### config.mk
export PLATFORM = asap7
export DESIGN_NAME = spi_tx_scheduler
export DESIGN_NICKNAME = d
export VERILOG_FILES = /design/src/rtl/spi_tx_scheduler.sv
export SDC_FILE = /design/constraint.sdc
export NUM_CORES = 1
export LEC_CHECK = 0
export ABC_AREA = 1
export BUFFER_PORTS_ARGS = -buffer_cell BUFx2_ASAP7_75t_R
export CORE_MARGIN = 1
export CORE_UTILIZATION = 51
export CORNER = BC
export DETAILED_ROUTE_END_ITERATION = 10
export PLACE_DENSITY = 0.81
export SYNTH_ARGS = -nofsm -noshare
export SYNTH_HDL_FRONTEND = slang
export SYNTH_SLANG_ARGS = --single-unit
### constraint.sdc
# times in ps, capacitances in fF
create_clock -name CLK -period 350 [get_ports CLK]
set_clock_uncertainty 5 [all_clocks]
set_input_delay 35 -clock CLK [delete_from_list [all_inputs] [get_ports CLK]]
set_output_delay 35 -clock CLK [all_outputs]
set_load 0.5 [all_outputs]
### src/rtl/spi_tx_scheduler.sv
// Shares the SPI slave serialiser send channel among NREQ requesters and forwards inbound commands.
// Define SCHED_FIXED_PRIO_EN to use fixed lowest-index-wins priority instead of round-robin.
module spi_tx_scheduler #(
    parameter int unsigned NREQ    = 4,
    parameter int unsigned DATA_W  = 48,
    parameter int unsigned TMO_CYC = 65535,
    parameter int unsigned ACK_WIN = 3
) (
    input  logic                   CLK,
    input  logic                   RST,
    input  logic [NREQ-1:0]        req,
    input  logic [NREQ*DATA_W-1:0] req_data,
    input  logic [NREQ*3-1:0]      req_type,
    input  logic [NREQ*4-1:0]      req_len,
    output logic [NREQ-1:0]        grant,
    output logic                   spi_send_trigger,
    output logic [DATA_W-1:0]      spi_output_data,
    output logic [2:0]             spi_msg_type,
    output logic [3:0]             spi_byte_count,
    output logic                   spi_long_coming,
    output logic                   spi_rst,
    input  logic                   spi_busy,
    input  logic                   spi_received,
    input  logic [15:0]            spi_rx_data,
    input  logic                   long_expect,
    output logic                   cmd_valid,
    output logic [15:0]            cmd_data,
    output logic                   tmo_err,
    input  logic                   err_clr
);

    localparam int unsigned IdxW = (NREQ > 1) ? $clog2(NREQ) : 1;

`ifdef SCHED_FIXED_PRIO_EN
    localparam bit FixedPrio = 1'b1;
`else
    localparam bit FixedPrio = 1'b0;
`endif

    typedef enum logic [2:0] {
        StIdle,
        StLaunch,
        StWaitAck,
        StWaitDone,
        StRecover
    } state_e;

    state_e            state_q, state_d;
    logic [IdxW-1:0]   ptr_q, ptr_d;
    logic [IdxW-1:0]   win_q, win_d;
    logic [15:0]       cnt_q, cnt_d;
    logic [DATA_W-1:0] data_q, data_d;
    logic [2:0]        type_q, type_d;
    logic [3:0]        count_q, count_d;
    logic              long_q, long_d;
    logic              rst_pulse_q, rst_pulse_d;
    logic              tmo_q, tmo_d;
    logic              cmd_valid_q;
    logic [15:0]       cmd_data_q;

    logic [IdxW-1:0]   pick;
    logic              found;
    int unsigned       rr_idx;
    logic [2:0]        sel_type;
    logic [3:0]        sel_len;
    logic [3:0]        sel_count;

    // Search upward from the pointer with wrap; fixed priority always starts at 0.
    always_comb begin
        pick   = '0;
        found  = 1'b0;
        rr_idx = 0;
        for (int unsigned i = 0; i < NREQ; i++) begin
            rr_idx = i;
            if (!FixedPrio) begin
                rr_idx = rr_idx + 32'(ptr_q);
                if (rr_idx >= NREQ) begin
                    rr_idx = rr_idx - NREQ;
                end
            end
            if (!found && req[rr_idx[IdxW-1:0]]) begin
                found = 1'b1;
                pick  = rr_idx[IdxW-1:0];
            end
        end
    end

    always_comb begin
        sel_type = req_type[pick*3 +: 3];
        sel_len  = req_len[pick*4 +: 4];
        case (sel_type)
            3'b001:  sel_count = 4'd1;
            3'b011:  sel_count = 4'd3;
            3'b110:  sel_count = 4'd6;
            3'b111:  sel_count = sel_len;
            default: sel_count = 4'd2;
        endcase
    end

    always_comb begin
        state_d     = state_q;
        ptr_d       = ptr_q;
        win_d       = win_q;
        cnt_d       = cnt_q;
        data_d      = data_q;
        type_d      = type_q;
        count_d     = count_q;
        long_d      = long_q;
        rst_pulse_d = 1'b0;
        tmo_d       = tmo_q & ~err_clr;
        grant       = '0;

        unique case (state_q)
            StIdle: begin
                // A busy serialiser here means an inbound receive is in progress.
                if (!spi_busy) begin
                    long_d = long_expect;
                    if (found) begin
                        win_d   = pick;
                        data_d  = req_data[pick*DATA_W +: DATA_W];
                        type_d  = sel_type;
                        count_d = sel_count;
                        state_d = StLaunch;
                    end
                end
            end
            StLaunch: begin
                cnt_d   = '0;
                state_d = StWaitAck;
            end
            StWaitAck: begin
                if (spi_busy) begin
                    cnt_d   = '0;
                    state_d = StWaitDone;
                end else if (cnt_q == 16'(ACK_WIN - 1)) begin
                    state_d = StIdle;
                end else begin
                    cnt_d = cnt_q + 16'd1;
                end
            end
            StWaitDone: begin
                if (!spi_busy) begin
                    grant[win_q] = 1'b1;
                    if (FixedPrio || (win_q == IdxW'(NREQ - 1))) begin
                        ptr_d = '0;
                    end else begin
                        ptr_d = win_q + 1'b1;
                    end
                    state_d = StIdle;
                end else if (cnt_q == 16'(TMO_CYC - 1)) begin
                    // Timeout overrides a simultaneous err_clr.
                    rst_pulse_d = 1'b1;
                    tmo_d       = 1'b1;
                    state_d     = StRecover;
                end else begin
                    cnt_d = cnt_q + 16'd1;
                end
            end
            StRecover: begin
                if (!spi_busy) begin
                    state_d = StIdle;
                end
            end
            default: state_d = StIdle;
        endcase
    end

    always_ff @(posedge CLK or posedge RST) begin
        if (RST) begin
            state_q     <= StIdle;
            ptr_q       <= '0;
            win_q       <= '0;
            cnt_q       <= '0;
            data_q      <= '0;
            type_q      <= '0;
            count_q     <= '0;
            long_q      <= 1'b0;
            rst_pulse_q <= 1'b0;
            tmo_q       <= 1'b0;
            cmd_valid_q <= 1'b0;
            cmd_data_q  <= '0;
        end else begin
            state_q     <= state_d;
            ptr_q       <= ptr_d;
            win_q       <= win_d;
            cnt_q       <= cnt_d;
            data_q      <= data_d;
            type_q      <= type_d;
            count_q     <= count_d;
            long_q      <= long_d;
            rst_pulse_q <= rst_pulse_d;
            tmo_q       <= tmo_d;
            // received only marks a completed receive, so it is forwarded in every state.
            cmd_valid_q <= spi_received;
            if (spi_received) begin
                cmd_data_q <= spi_rx_data;
            end
        end
    end

    assign spi_send_trigger = (state_q == StLaunch);
    assign spi_output_data  = data_q;
    assign spi_msg_type     = type_q;
    assign spi_byte_count   = count_q;
    assign spi_long_coming  = long_q;
    assign spi_rst          = rst_pulse_q;
    assign tmo_err          = tmo_q;
    assign cmd_valid        = cmd_valid_q;
    assign cmd_data         = cmd_data_q;

endmodule

### asap7_excerpts/config.mk
# Some lines of asap7/config.mk
# The design's config.mk overrides what is set with ?=.
export DONT_USE_CELLS          = *x1p*_ASAP7* *xp*_ASAP7*
export DONT_USE_CELLS          += SDF* ICG*
export IO_PLACER_H             ?= M4
export IO_PLACER_V             ?= M5
export MIN_ROUTING_LAYER       ?= M2
export MIN_CLK_ROUTING_LAYER   ?= M4
export MAX_ROUTING_LAYER       ?= M7
### asap7_excerpts/tech.lef
# Some lines of asap7/lef/asap7_tech_1x_201209.lef
LAYER M2
  TYPE ROUTING ;
  DIRECTION HORIZONTAL ;
  WIDTH 0.018 ;
  PITCH 0.045 0.036 ;
END M2
LAYER M3
  TYPE ROUTING ;
  DIRECTION VERTICAL ;
  PITCH 0.036 ;
  WIDTH 0.018 ;
END M3
LAYER M4
  TYPE ROUTING ;
  DIRECTION HORIZONTAL ;
  PITCH 0.048 ;
  WIDTH 0.024 ;
END M4
LAYER M5
  TYPE ROUTING ;
  DIRECTION VERTICAL ;
  PITCH 0.048 ;
  WIDTH 0.024 ;
END M5
LAYER M6
  TYPE ROUTING ;
  DIRECTION HORIZONTAL ;
  PITCH 0.064 ;
  WIDTH 0.032 ;
END M6
LAYER M7
  TYPE ROUTING ;
  DIRECTION VERTICAL ;
  PITCH 0.064 ;
  WIDTH 0.032 ;
  TYPE ROUTING ;
  DIRECTION VERTICAL ;
END M7
# Some lines of asap7/lef/asap7sc7p5t_28_R_1x_220121a.lef
SITE asap7sc7p5t
  CLASS CORE ;
  SIZE 0.054 BY 0.270 ;
END asap7sc7p5t
### asap7_excerpts/setRC.tcl
# Some lines of asap7/setRC.tcl
# Resistance in kohm and capacitance in fF, per um of wire. Final timing uses extracted values instead.
set_layer_rc -layer M2 -resistance 4.62311E-02 -capacitance 1.84542E-01
set_layer_rc -layer M3 -resistance 3.63251E-02 -capacitance 1.53955E-01
set_layer_rc -layer M4 -resistance 2.03083E-02 -capacitance 1.89434E-01
set_layer_rc -layer M5 -resistance 1.93005E-02 -capacitance 1.71593E-01
set_layer_rc -layer M6 -resistance 1.18619E-02 -capacitance 1.76146E-01
set_layer_rc -layer M7 -resistance 1.25311E-02 -capacitance 1.47030E-01
set_wire_rc -signal -resistance 3.23151E-02 -capacitance 1.73323E-01
set_wire_rc -clock -resistance 5.13971E-02 -capacitance 1.44549E-01
### asap7_excerpts/cells.lib
/* Excerpt of the cell library that the flow read, with its values unchanged. Cells: for some kinds
   of gate, the type with the most instances after synthesis (run 1). It also covers part of the
   worst setup path after synthesis (run 1). Some of that path's arcs have their delay table, with
   only the index points near the path's slews and loads. Where several tables fit an arc's edges,
   the slowest sets its delay; tables that set no delay on this path are left out. The other tables
   are samples, cut to their first index points. Units and nominal conditions, the same in each
   file, are given once. Other cells, attributes and tables are omitted. */
/* asap7/lib/NLDM/asap7sc7p5t_AO_RVT_FF_nldm_211120.lib.gz */
library (asap7sc7p5t_AO_RVT_FF_nldm_211120) {
  delay_model : table_lookup;
  capacitive_load_unit (1,ff);
  leakage_power_unit : "1pW";
  time_unit : "1ps";
  voltage_unit : "1V";
  nom_temperature : 0;
  nom_voltage : 0.77;
  operating_conditions (PVT_0P77V_0C) {
    process : 1;
    temperature : 0;
    voltage : 0.77;
  }
  lu_table_template (delay_template_7x7_x1) {
    variable_1 : input_net_transition;
    variable_2 : total_output_net_capacitance;
  }
  cell (AO21x1_ASAP7_75t_R) {
    area : 0.08748;
    leakage_power () {
      value : 82.0151;
    }
    pin (Y) {
      direction : output;
      function : "(A1 * A2) + (B)";
      max_capacitance : 46.08;
      timing () {
        related_pin : "A2";
        timing_sense : positive_unate;
        timing_type : combinational;
        cell_fall (delay_template_7x7_x1) {
          index_1 ("10, 20, 40");
          index_2 ("0.72, 1.44, 2.88");
          values ( \
            "14.8948, 17.0571, 20.8193", \
            "17.4909, 19.6835, 23.4778", \
            "21.1703, 23.4258, 27.2584" \
          );
        }
      }
    }
    pin (A1) {
      direction : input;
      capacitance : 0.620008;
    }
    pin (A2) {
      direction : input;
      capacitance : 0.634173;
    }
    pin (B) {
      direction : input;
      capacitance : 0.634463;
    }
  }
}
/* asap7/lib/NLDM/asap7sc7p5t_INVBUF_RVT_FF_nldm_220122.lib.gz */
library (asap7sc7p5t_INVBUF_RVT_FF_nldm_211120) {
  lu_table_template (delay_template_7x7_x1) {
    variable_1 : input_net_transition;
    variable_2 : total_output_net_capacitance;
  }
  cell (BUFx2_ASAP7_75t_R) {
    area : 0.0729;
    pin (Y) {
      direction : output;
      function : "A";
      max_capacitance : 92.16;
      timing () {
        related_pin : "A";
        timing_sense : positive_unate;
        timing_type : combinational;
        cell_rise (delay_template_7x7_x1) {
          index_1 ("10, 20, 40, 80");
          index_2 ("5.76, 11.52, 23.04");
          values ( \
            "20.7855, 28.5441, 43.7948", \
            "23.4934, 31.2509, 46.5124", \
            "27.2907, 35.1222, 50.3904", \
            "32.3042, 40.0777, 55.4388" \
          );
        }
      }
    }
    pin (A) {
      direction : input;
      capacitance : 0.577042;
    }
  }
  cell (BUFx3_ASAP7_75t_R) {
    area : 0.08748;
    pin (Y) {
      direction : output;
      function : "A";
      max_capacitance : 92.16;
      timing () {
        related_pin : "A";
        timing_sense : positive_unate;
        timing_type : combinational;
        cell_rise (delay_template_7x7_x1) {
          index_1 ("10, 20");
          index_2 ("5.76, 11.52, 23.04");
          values ( \
            "17.6644, 22.9715, 33.2555", \
            "20.3944, 25.6585, 35.9459" \
          );
        }
      }
    }
    pin (A) {
      direction : input;
      capacitance : 0.693513;
    }
  }
  cell (INVx1_ASAP7_75t_R) {
    area : 0.04374;
    leakage_power () {
      value : 32.6162;
    }
    pin (Y) {
      direction : output;
      function : "!A";
      max_capacitance : 46.08;
    }
    pin (A) {
      direction : input;
      capacitance : 0.683716;
    }
  }
}
/* asap7/lib/NLDM/asap7sc7p5t_OA_RVT_FF_nldm_211120.lib.gz */
library (asap7sc7p5t_OA_RVT_FF_nldm_211120) {
  lu_table_template (delay_template_7x7_x1) {
    variable_1 : input_net_transition;
    variable_2 : total_output_net_capacitance;
  }
  power_lut_template (power_template_7x7_x1) {
    variable_1 : input_transition_time;
    variable_2 : total_output_net_capacitance;
  }
  cell (OAI21x1_ASAP7_75t_R) {
    area : 0.11664;
    leakage_power () {
      value : 91.5746;
    }
    pin (Y) {
      direction : output;
      function : "(!A1 * !A2) + (!B)";
      max_capacitance : 46.08;
      timing () {
        related_pin : "B";
        timing_sense : negative_unate;
        timing_type : combinational;
        when : "(!A1 * A2)";
        cell_fall (delay_template_7x7_x1) {
          index_1 ("5, 10");
          index_2 ("0.72, 1.44, 2.88");
          values ( \
            "6.41503, 7.94793, 10.8912", \
            "7.78411, 9.36725, 12.2977" \
          );
        }
      }
      internal_power () {
        related_pin : "B";
        when : "(!A1 * A2)";
        rise_power (power_template_7x7_x1) {
          index_1 ("5, 10");
          index_2 ("0.72, 1.44");
          values ( \
            "0.448331, 0.457", \
            "0.437945, 0.443176" \
          );
        }
      }
    }
    pin (A1) {
      direction : input;
      capacitance : 1.23921;
    }
    pin (A2) {
      direction : input;
      capacitance : 1.07892;
    }
    pin (B) {
      direction : input;
      capacitance : 1.37889;
    }
  }
}
/* asap7/lib/NLDM/asap7sc7p5t_SIMPLE_RVT_FF_nldm_211120.lib.gz */
library (asap7sc7p5t_SIMPLE_RVT_FF_nldm_250407) {
  lu_table_template (delay_template_7x7) {
    variable_1 : input_net_transition;
    variable_2 : total_output_net_capacitance;
  }
  cell (NAND2x1_ASAP7_75t_R) {
    area : 0.08748;
    pin (Y) {
      direction : output;
      function : "(!A) + (!B)";
      max_capacitance : 46.08;
      timing () {
        related_pin : "B";
        timing_sense : negative_unate;
        timing_type : combinational;
        cell_rise (delay_template_7x7) {
          index_1 ("10, 20");
          index_2 ("0.72, 1.44, 2.88");
          values ( \
            "7.80387, 9.91639, 13.8902", \
            "10.0462, 12.84, 17.2648" \
          );
        }
      }
    }
    pin (A) {
      direction : input;
      capacitance : 1.07898;
    }
    pin (B) {
      direction : input;
      capacitance : 1.08055;
    }
  }
  cell (NOR2x1_ASAP7_75t_R) {
    area : 0.08748;
    cell_leakage_power : 45.8729;
    leakage_power () {
      value : 45.8729;
    }
    pin (Y) {
      direction : output;
      function : "(!A * !B)";
      max_capacitance : 46.08;
      timing () {
        related_pin : "A";
        timing_sense : negative_unate;
        timing_type : combinational;
        cell_rise (delay_template_7x7) {
          index_1 ("10, 20");
          index_2 ("0.72, 1.44, 2.88");
          values ( \
            "8.09743, 10.0696, 13.8263", \
            "9.68593, 12.0373, 16.2116" \
          );
        }
      }
    }
    pin (A) {
      direction : input;
      capacitance : 1.08944;
    }
    pin (B) {
      direction : input;
      capacitance : 1.10419;
    }
  }
}
/* asap7/lib/NLDM/asap7sc7p5t_SEQ_RVT_FF_nldm_220123.lib */
library (asap7sc7p5t_SEQ_RVT_FF_nldm_220123) {
  lu_table_template (delay_template_7x7) {
    variable_1 : input_net_transition;
    variable_2 : total_output_net_capacitance;
  }
  power_lut_template (passive_power_template_7x1) {
    variable_1 : input_transition_time;
  }
  cell (DFFASRHQNx1_ASAP7_75t_R) {
    area : 0.37908;
    leakage_power () {
      value : 190.671;
    }
    pin (QN) {
      direction : output;
      function : "IQN";
      max_capacitance : 46.08;
      timing () {
        related_pin : "CLK";
        timing_sense : non_unate;
        timing_type : rising_edge;
        cell_fall (delay_template_7x7) {
          index_1 ("5, 10");
          index_2 ("0.72, 1.44, 2.88");
          values ( \
            "36.5224, 40.4407, 46.7566", \
            "38.0546, 41.9779, 48.2945" \
          );
        }
      }
    }
    pin (CLK) {
      direction : input;
      capacitance : 0.503152;
      internal_power () {
        when : "(!D * !RESETN * !SETN * !QN)";
        rise_power (passive_power_template_7x1) {
          index_1 ("5, 10, 20");
          values ( \
            "0.3345, 0.32966, 0.324972" \
          );
        }
      }
    }
    pin (D) {
      direction : input;
      capacitance : 0.623429;
    }
    pin (RESETN) {
      direction : input;
      capacitance : 0.802909;
    }
    pin (SETN) {
      direction : input;
      capacitance : 1.16446;
    }
    ff (IQN,IQNN) {
      clear : "!SETN";
      clocked_on : "CLK";
      next_state : "!D";
      preset : "!RESETN";
    }
  }
}
* Use of the excerpt's cells after synthesis (run 1) *
cells by type
  library cell      count  area (µm²)
  OAI21x1           150    17.496
  INVx1             126    5.511
  DFFASRHQNx1       98     37.150
  AO21x1            93     8.136
  NOR2x1            69     6.036
  NAND2x1           50     4.374
  BUFx2             34     2.479
  BUFx3             15     1.312
  other types (26)  223    25.500
  total             858    107.994

* Slew, load and delay along the worst setup path after synthesis (run 1) *
No wires, ideal clock.

launch
  path kind = reg2reg
  launch clock arrival = 0.0 ps

arcs
  library cell  arc        transitions   input transition (ps)  fanout  load (fF)  arc delay (ps)
  DFFASRHQNx1   CLK to QN  rise to fall  0.0                    1       1.33       38.3
  BUFx6f        A to Y     fall to fall  18.3                   6       9.99       19.6
  BUFx12f       A to Y     fall to fall  12.1                   10      14.53      17.0
  NAND2x2       A to Y     fall to rise  10.9                   1       1.08       9.1
  NAND2x1       A to Y     rise to fall  9.4                    3       2.81       10.9
  NAND2x1       B to Y     fall to rise  16.0                   1       2.23       14.0
  NOR2x2        B to Y     rise to fall  19.1                   2       3.97       12.9
  NAND2x1       B to Y     fall to rise  16.0                   1       1.08       10.4
  OAI21x1       A2 to Y    rise to fall  14.1                   2       1.77       10.0
  NOR2x1        A to Y     fall to rise  14.3                   4       2.42       13.6
  BUFx3         A to Y     rise to rise  18.1                   10      9.66       23.5
  BUFx2         A to Y     rise to rise  22.4                   10      6.36       24.8
  OA21x2        B to Y     rise to rise  22.0                   1       1.38       19.1
  OAI21x1       B to Y     rise to fall  8.8                    1       0.63       7.3
  AO21x1        A2 to Y    fall to fall  10.2                   1       1.38       16.9
  OAI21x1       B to Y     fall to rise  10.5                   1       0.62       5.7

end of the path
  arrival time = 252.9 ps
  data required time = 329.7 ps
  slack = 76.8 ps

==> results of run 1 <==
-- cell type report --
cell class	count	area share
Inverter	127	0.03873
Tie cell	98	0.02942
Multi-Input combinational cell	575	0.4140
Clock inverter	7	0.009707
Tap cell	106	0.02121
Clock buffer	9	0.006304
Sequential cell	98	0.2550
Timing Repair Buffer	437	0.2257
-- repair_timing --
item                                    4_1_cts  5_1_grt
hold buffers                                 76        8
endpoints found under the setup margin        0       38
gates resized for setup                       0        6
setup buffers                                 0        7
hold endpoints to repair                     66        8
-- kinds of logic (layout without fill, tap and decap cells) --
family	Yosys count	count (layout)	share of synthesized area
flip-flops	98	98	0.3440
AO/OA/AOI/OAI	385	385	0.3838
AND/OR/NAND/NOR	182	182	0.1623
buffers and inverters	184	580	0.09761
other	1	98	0.0004050
XOR/XNOR	8	8	0.01188
-- critical path, cell delays in order (launching register included) --
cell and delay (ps):
DFFASRHQNx1 70, BUFx6f 27, XOR2x2 31, NAND2x1 11, NAND2x1 17, AOI21x1 13
BUFx3 17, OAI21x1 13, BUFx6f 21, BUFx10 29, OAI21x1 12, AO21x1 17
BUFx2 14, OAI21x1 5
-- power by group --
group          total [mW]  internal (mW)  switching (mW)
registers           0.707          0.585           0.122
clock network       0.256         0.0826           0.173
logic                3.08           1.34            1.74
-- stage by stage --
stage,instance area (µm²),setup TNS (ps),power (mW),worst slack (ps),cells
floorplan,112.2,0,3.314,76.82,955
global route,145.7,-3.195,4.196,-1.325,1457
global placement,136.5,0,3.667,21.12,1350
detailed placement,136.5,0,3.701,18.49,1350
finish,145.7,0,4.040,6.363,1457
CTS,144.3,0,3.991,5.699,1442
-- layout by cell type, fill, tap and decap left out, types with 2 or more instances in the layout --
| cell | count |
|---|---|
| BUFx2 | 409 |
| OAI21x1 | 150 |
| INVx1 | 124 |
| DFFASRHQNx1 | 98 |
| TIEHIx1 | 98 |
| OA21x2 | 93 |
| AO21x1 | 93 |
| NOR2x1 | 68 |
| NAND2x1 | 50 |
| AOI21x1 | 27 |
| BUFx3 | 19 |
| AND2x2 | 17 |
| AND3x1 | 15 |
| BUFx4 | 9 |
| NOR2x2 | 7 |
| NAND3x1 | 7 |
| AOI22x1 | 7 |
| NAND2x2 | 6 |
| OAI22x1 | 6 |
| AO22x1 | 6 |
| BUFx6f | 6 |
| XOR2x2 | 5 |
| OR4x1 | 4 |
| INVx5 | 4 |
| AND4x1 | 3 |
| XNOR2x2 | 3 |
| AND5x1 | 2 |
| INVx2 | 2 |
| CKINVDCx6p67 | 2 |
| BUFx10 | 2 |
-- final timing paths --
kind | start | endpoint | slack [ps]
worst min-delay path | req_data[119] | spi_output_data[23]$_DFFE_PP0P_ | 1
max in group asynchronous | RST | spi_output_data[3]$_DFFE_PP0P_ | 251
worst min register to register | spi_output_data[2]$_DFFE_PP0P_ | spi_output_data[2]$_DFFE_PP0P_ | 33
min in group asynchronous | RST | cmd_data[14]$_DFFE_PP0P_ | 3
worst max register to register | ptr_q[0]$_DFFE_PP0P_ | spi_output_data[20]$_DFFE_PP0P_ | 6
worst max-delay path | ptr_q[0]$_DFFE_PP0P_ | spi_output_data[20]$_DFFE_PP0P_ | 6
-- sequential cells by signal, summed over array words and instances, names as in the netlist --
register	flops
cmd_valid	1
cmd_data	16
spi_long_coming	1
spi_msg_type	3
spi_rst	1
ptr_q	2
state_q	3
cnt_q	16
spi_byte_count	4
tmo_err	1
spi_output_data	48
win_q	2
-- layer usage --
layer,part of all wire,wire length (µm)
M7,0,0
M6,0,0
M5,0.064,191
M4,0.15,447
M3,0.45,1360
M2,0.33,1007
==> reports/metrics.cfg, run 1 <==
[route]
wirelength_mm=3.006
drc_errors=0
first_pass_iters=4
postRouteAntennaNets=0
drtIter0Drc=171
vias=9828
post_drt_wl_per_cell_um=2.063
vias_per_cell=6.745

[clock_network]
max-clock-path-buffers=2
cts_tree=done
clkSinkCount=98
insertion_delay_ps=52
htreeDepth=3
clk_pin_slew_ps=26
cts_buffers=9
root_buffer=BUFx4

[synth]
synth_top_area_cell=DFFASRHQNx1
synth_top_area_share=0.3440
synth_cells=858
synth_commonest_cells=OAI21x1, INVx1, DFFASRHQNx1
synth_most_common_cell=OAI21x1
ys_ff_latch=98
async_flop_share=1.000
synthFlopType=DFFASRHQNx1
synth_area_um2=108.0
synthTopCellsByArea=DFFASRHQNx1, OAI21x1, OA21x2
yosys_warnings=1
avgSynthCellArea_um2=0.1259
ys_seq_area_frac=0.3440
ys_types=34

[worst_setup_path]
cp.required_ps=384
critPathCaptureType=register
critPathKind=reg -> reg
start_kind=register
crit_arrival_ps=377
r2r_cells=13
worstPathMaxFanout=35

[grt]
grtUsageTotal=0.1317
grt_max_degree=67
gr-usage-m2=0.3051
use_m4=0.05079
grt.busiest_layer=M2
overflow=0
grt_pass1_vias=9154
grtUsagem3=0.2426
grt_pass1_wl_mm=4.698

[hold_path]
holdPathStages=4
min_path_type=in -> reg

[place]
gp_congestion=0.5980
placement.io_buffers=325
dp_hpwl_mm=2.298

[layout]
fillers=1118
multi_input_area_um2=60.32
layout.nets=1592
n_antenna_cell=0
final_core_util=0.7035
drive_gt1_frac=0.4367
regArea_um2=37.15
areaGrowthSynthToFinish_pct=34.91

[timing]
tightest_slew_ps=119.5
hold_viol=0
fmax_ghz=2.910
slew_viol_final=0
timing.final.crit_share=0.9818
setup-violations-final=0
max_slew_margin=0.6266
whs_ps=1.088
fin_crit_ps=343.6

[pwr]
p_leak_nw=72.46
worst_ir_drop_vdd_mv=11.36
power_per_cell_area_nw_per_um2=27730

[die]
die_h_um=16.55
core-area_um2=207.1
ios=326
initial_core_util=0.5215
die_area_um2=273.9
die_width_um=16.55
num_rows=53

[flow_run]
max_cap_viol_count=0

[run_status]
status=completed

No activity file was read; power rests on OpenSTA's default activity.
==> run 2: changes to the inputs <==
HOLD_SLACK_MARGIN = 3.0   (was default)
PLACE_DENSITY = default   (was 0.81)
PLACE_DENSITY_LB_ADDON = 0.25   (was default)
RECOVER_POWER = 50   (was default)
==> reports/metrics.cfg, run 2 (synthesized netlist as in run 1, its figures left out) <==
[run_status]
status=completed

[layout]
instances_no_fill=1481  ; +1.6%
most-common-layout-cells=BUFx2, OAI21x1, INVx1
areaGrowthSynthToFinish_pct=35.80
largest_reg_flops=48  ; unchanged
drive_gt1_frac=0.4451  ; +0.008377
mostFrequentLayoutCell=BUFx2
fillers=1114  ; -0.36%
n_antenna_cell=0  ; unchanged
layout.nets=1616  ; +1.5%

[pwr]
switching_share=0.4989  ; -0.003861
total_power_mw=4.040  ; about the same
p_leak_nw=73.89  ; +2.0%
pwr-share-clk=0.059  ; -0.004
pwr-share-seq=0.173  ; -0.002
power_per_cell_area_nw_per_um2=27550  ; -0.67%
power.share.combinational=0.767  ; +0.005
switchingPower_mw=2.015  ; -0.78%
worst_ir_drop_vdd_mv=12.03  ; +5.9%
intPower_mw=2.024  ; +0.76%

[grt]
grt_max_degree=72  ; +7.5%
grt_pass1_wl_mm=4.626  ; -1.5%
overflow=0  ; unchanged
grt_pass1_vias=9294  ; +1.5%
grtUsageTotal=0.1278  ; -0.003955

[timing]
fin_crit_ps=336.9  ; -6.703 ps
tightest_slew_ps=247.6  ; +128.2 ps
grt_setup_unrepaired=no
setup_slack_ps=13.07  ; +6.703 ps
slew_viol_final=0  ; unchanged
hold_viol=0  ; unchanged
setup_tns_ps=0  ; unchanged
max_slew_margin=0.2262  ; -0.4005
fmax_ghz=2.968  ; +2.0%
timing.final.crit_share=0.9627  ; -0.01915
setup-violations-final=0  ; unchanged

[place]
placed_cells=1352  ; +0.15%
dp_slack_ps=39.90  ; +21.42 ps
placement.io_buffers=325  ; unchanged
gp_congestion=0.5649  ; -5.5%
dp_hpwl_mm=2.247  ; -2.2%

[die]
num_rows=53  ; unchanged
die_width_um=16.55  ; unchanged
initial_core_util=0.5215  ; unchanged
die_area_um2=273.9  ; unchanged
die_h_um=16.55  ; unchanged
core-area_um2=207.1  ; unchanged
ios=326  ; unchanged

[worst_setup_path]
critPathCaptureType=register
crit_arrival_ps=367  ; -10 ps
critPathKind=reg -> reg
crit-reg2reg-launch=ptr_q[0]$_DFFE_PP0P_
start_kind=register
cp-startpoint=ptr_q[0]$_DFFE_PP0P_
cp.required_ps=380  ; -3 ps
worstPathMaxFanout=25  ; -29%
r2r_slack_ps=13  ; +7 ps

[clock_network]
postCtsSetupBuffers=0  ; unchanged
clk_pin_slew_ps=24  ; -2 ps
htreeDepth=3  ; unchanged
insertion_delay_ps=51  ; about the same
cts_buffers=9  ; unchanged
root_buffer=BUFx4
clkSinkCount=98  ; unchanged
max-clock-path-buffers=2  ; unchanged
cts_tree=done

[route]
drtIter0Drc=167  ; -2.3%
post_drt_wl_per_cell_um=1.975  ; -4.3%
vias=9919  ; +0.93%
wirelength_mm=2.925  ; -2.7%
first_pass_iters=4  ; unchanged
vias_per_cell=6.698  ; -0.71%
drc_errors=0  ; unchanged
postRouteAntennaNets=0  ; unchanged

[hold_path]
hold_start=req_data[44]
min_path_type=in -> reg

[flow_run]
max_cap_viol_count=0  ; unchanged

-- run 2: timing repair --
action,in CTS,in global routing
hold buffers,104,9
endpoints found under the hold margin,80,8
resized for setup,0,0
-- run 2: worst paths after layout --
kind	endpoint	cells past startpoint
setup / recovery	spi_output_data[25]$_DFFE_PP0P_	14
hold / removal	spi_output_data[44]$_DFFE_PP0P_	4
setup reg to reg	spi_output_data[25]$_DFFE_PP0P_	14
hold reg to reg	spi_output_data[33]$_DFFE_PP0P_	1
max in group asynchronous	spi_output_data[12]$_DFFE_PP0P_	4
min in group asynchronous	cmd_data[4]$_DFFE_PP0P_	3
-- run 2: final cells by class --
| type | count | area (µm²) | area share |
|---|---|---|---|
| Tie cell | 98 | 4.287 | 0.02923 |
| Multi-Input combinational cell | 575 | 60.32 | 0.4113 |
| Timing Repair Buffer | 461 | 34.39 | 0.2345 |
| Sequential cell | 98 | 37.15 | 0.2533 |
| Inverter | 127 | 5.613 | 0.03827 |
| Clock buffer | 10 | 0.9914 | 0.006760 |
| Clock inverter | 6 | 0.8165 | 0.005567 |
| Tap cell | 106 | 3.091 | 0.02108 |
-- run 2: worst max-delay path, stage by stage, from the launching register on --
cell and delay (ps):
DFFASRHQNx1 46, BUFx6f 25, INVx5 16, NOR2x2 11, NOR2x1 15, NAND2x1 12, NAND2x1 16, AOI21x1 13
OAI21x1 25, BUFx6f 25, BUFx3 35, OAI21x1 13, AO21x1 16, BUFx2 14, OAI21x1 5
-- run 2: through the flow --
| step | hold WS (ps) | utilization | area (µm²) |
|---|---|---|---|
| 5_1_grt | 3.024 | 0.7082 | 146.7 |
| 3_3_place_gp | 32.63 | 0.6601 | 136.7 |
| 2_1_floorplan | 20.03 | - | 112.2 |
| 4_1_cts | 3.025 | 0.7054 | 146.1 |
| 6_report | 4.159 | 0.7082 | 146.7 |
| 3_5_place_dp | 33.00 | 0.6601 | 136.7 |
-- run 2: metal layers --
| metal | vias to the layer above | wire (µm) | track usage |
|---|---|---|---|
| M1 | 3772 | - | - |
| M3 | 828 | 1319 | 0.2370 |
| M5 | 2 | 202 | 0.05622 |
| M4 | 189 | 432 | 0.04896 |
| M7 | - | 0 | 0 |
| M2 | 5126 | 970 | 0.2894 |
| M6 | 2 | 0 | 0 |
-- run 2: power groups by stage --
| stage | combinational (mW) | sequential, mW | clock [mW] |
|---|---|---|---|
| finish | 3.10 | 0.701 | 0.239 |
| global route | 3.24 | 0.710 | 0.254 |
| CTS | 3.08 | 0.699 | 0.241 |
| detailed placement | 3.00 | 0.711 | 0 |
| global placement | 2.97 | 0.708 | 0 |
| floorplan | 2.62 | 0.694 | 0 |
==> run 3: changes to the inputs <==
RECOVER_POWER = default   (was 50)
==> reports/metrics.cfg, run 3 (synthesized netlist as in run 1, its figures left out) <==
[run_status]
status=completed

[layout]
layout.nets=1616  ; unchanged
instances_no_fill=1481  ; unchanged
mostFrequentLayoutCell=BUFx2
multi_input_area_um2=60.32  ; unchanged
n_antenna_cell=0  ; unchanged
most-common-layout-cells=BUFx2, OAI21x1, INVx1
largest_reg_flops=48  ; unchanged
areaGrowthSynthToFinish_pct=35.89  ; about the same
regArea_um2=37.15  ; unchanged
final_cell_area_um2=146.7  ; about the same
fillers=1111  ; -0.27%
final_core_util=0.7086  ; about the same
drive_gt1_frac=0.4458  ; +0.0007273

[worst_setup_path]
critPathKind=reg -> reg
worstPathMaxFanout=25  ; unchanged
max_stage_delay_ps=46  ; about the same
critPathCaptureType=register
cp_num_buf_inv=5  ; unchanged
slowest_stage=DFFASRHQNx1
start_kind=register
cp_common_cell=OAI21x1
cp_cell_sequence=BUFx6f -> INVx5 -> NOR2x2 -> NOR2x1 -> NAND2x1 -> NAND2x1 -> AOI21x1 -> OAI21x1 -> BUFx6f -> BUFx3 -> OAI21x1 -> AO21x1 -> BUFx2 -> OAI21x1
r2r_slack_ps=13  ; about the same
crit_arrival_ps=367  ; about the same
crit_family=buffers and inverters
cp.required_ps=380  ; about the same

[die]
num_rows=53  ; unchanged
core-area_um2=207.1  ; unchanged
initial_core_util=0.5215  ; unchanged
die_width_um=16.55  ; unchanged
die_h_um=16.55  ; unchanged
ios=326  ; unchanged
die_area_um2=273.9  ; unchanged

[clock_network]
cts_tree=done
postCtsSetupBuffers=0  ; unchanged
cts_buffers=9  ; unchanged
htreeDepth=3  ; unchanged
max-clock-path-buffers=2  ; unchanged
clk_pin_slew_ps=25  ; about the same
cts_resized=0  ; unchanged
clkSinkCount=98  ; unchanged
root_buffer=BUFx4
cts_hold_buf=104  ; unchanged
insertion_delay_ps=51  ; about the same

[place]
dp_slack_ps=39.90  ; unchanged
gp_congestion=0.5649  ; unchanged
placed_cells=1352  ; unchanged
dp_hpwl_mm=2.247  ; unchanged
dpl_cell_area_um2=136.7  ; unchanged
placement.io_buffers=325  ; unchanged

[timing]
fmax_ghz=2.968  ; about the same
tightest_slew_ps=143.0  ; -104.6 ps
max_slew_margin=0.5531  ; +0.3270
fin_crit_ps=337.0  ; +0.02030 ps
setup-violations-final=0  ; unchanged
hold_viol=0  ; unchanged
slew_viol_final=0  ; unchanged
setup_tns_ps=0  ; unchanged
setup_slack_ps=13.05  ; -0.02030 ps
timing.final.crit_share=0.9627  ; about the same
whs_ps=3.886  ; -0.2728 ps
grt_setup_unrepaired=no

[grt]
grt_max_degree=72  ; unchanged
use_m4=0.04896  ; unchanged
grtUsageTotal=0.1278  ; unchanged
grtUsagem3=0.2370  ; unchanged
grt_pass1_wl_mm=4.626  ; unchanged
gr-usage-m2=0.2894  ; unchanged
overflow=0  ; unchanged
grt_pass1_vias=9294  ; unchanged
grt.busiest_layer=M2

[route]
wirelength_mm=2.926  ; about the same
drc_errors=0  ; unchanged
first_pass_iters=4  ; unchanged
drtIter0Drc=162  ; -3.0%
post_drt_wl_per_cell_um=1.976  ; about the same
vias=9952  ; +0.33%
postRouteAntennaNets=0  ; unchanged
vias_per_cell=6.720  ; +0.33%

[hold_path]
min_path_type=in -> async

[pwr]
total_power_mw=4.040  ; about the same
p_leak_nw=73.99  ; +0.14%
power_per_cell_area_nw_per_um2=27530  ; about the same
worst_ir_drop_vdd_mv=12.03  ; about the same

[flow_run]
max_cap_viol_count=0  ; unchanged

run 3: cell count changes in the layout (fill, tap and decap cells not counted):
cell    delta
INVx1      -1
BUFx2      -1
INVx2      +1
BUFx6f     +1
run 3: tightest hold or removal path: cells and delay by family:
| family | cells | cell delay, ps |
|---|---|---|
| buffers and inverters | 3 | 54 |
run 3: final timing paths:
| check | cells after the start | startpoint | end |
|---|---|---|---|
| worst max-delay path | 14 | ptr_q[0]$_DFFE_PP0P_ | spi_output_data[25]$_DFFE_PP0P_ |
| worst min-delay path | 3 | RST | cmd_data[4]$_DFFE_PP0P_ |
| worst max register to register | 14 | ptr_q[0]$_DFFE_PP0P_ | spi_output_data[25]$_DFFE_PP0P_ |
| worst min register to register | 1 | spi_output_data[33]$_DFFE_PP0P_ | spi_output_data[33]$_DFFE_PP0P_ |
| max in group asynchronous | 4 | RST | spi_output_data[12]$_DFFE_PP0P_ |
| min in group CLK | 4 | req_data[44] | spi_output_data[44]$_DFFE_PP0P_ |
run 3: layout make-up:
type	count	area share
Tap cell	106	0.02106
Timing Repair Buffer	461	0.2349
Tie cell	98	0.02921
Inverter	127	0.03835
Multi-Input combinational cell	575	0.4110
Clock buffer	10	0.006756
Clock inverter	6	0.005564
Sequential cell	98	0.2532
run 3: report_power, final:
part / switching, mW / total, mW / leakage, nW / internal (mW)
Combinational: 1.74 / 3.10 / 61.8 / 1.36
Sequential: 0.115 / 0.700 / 11.0 / 0.585
Clock: 0.159 / 0.239 / 1.20 / 0.0799
Total: 2.02 / 4.04 / 74.0 / 2.02
run 3: per-layer routing:
layer  vias to the layer above  wire (µm)
M1                        3772          -
M2                        5143        967
M7                           -          0
M4                         190        435
M6                           2          0
M5                           2        203
M3                         843       1319
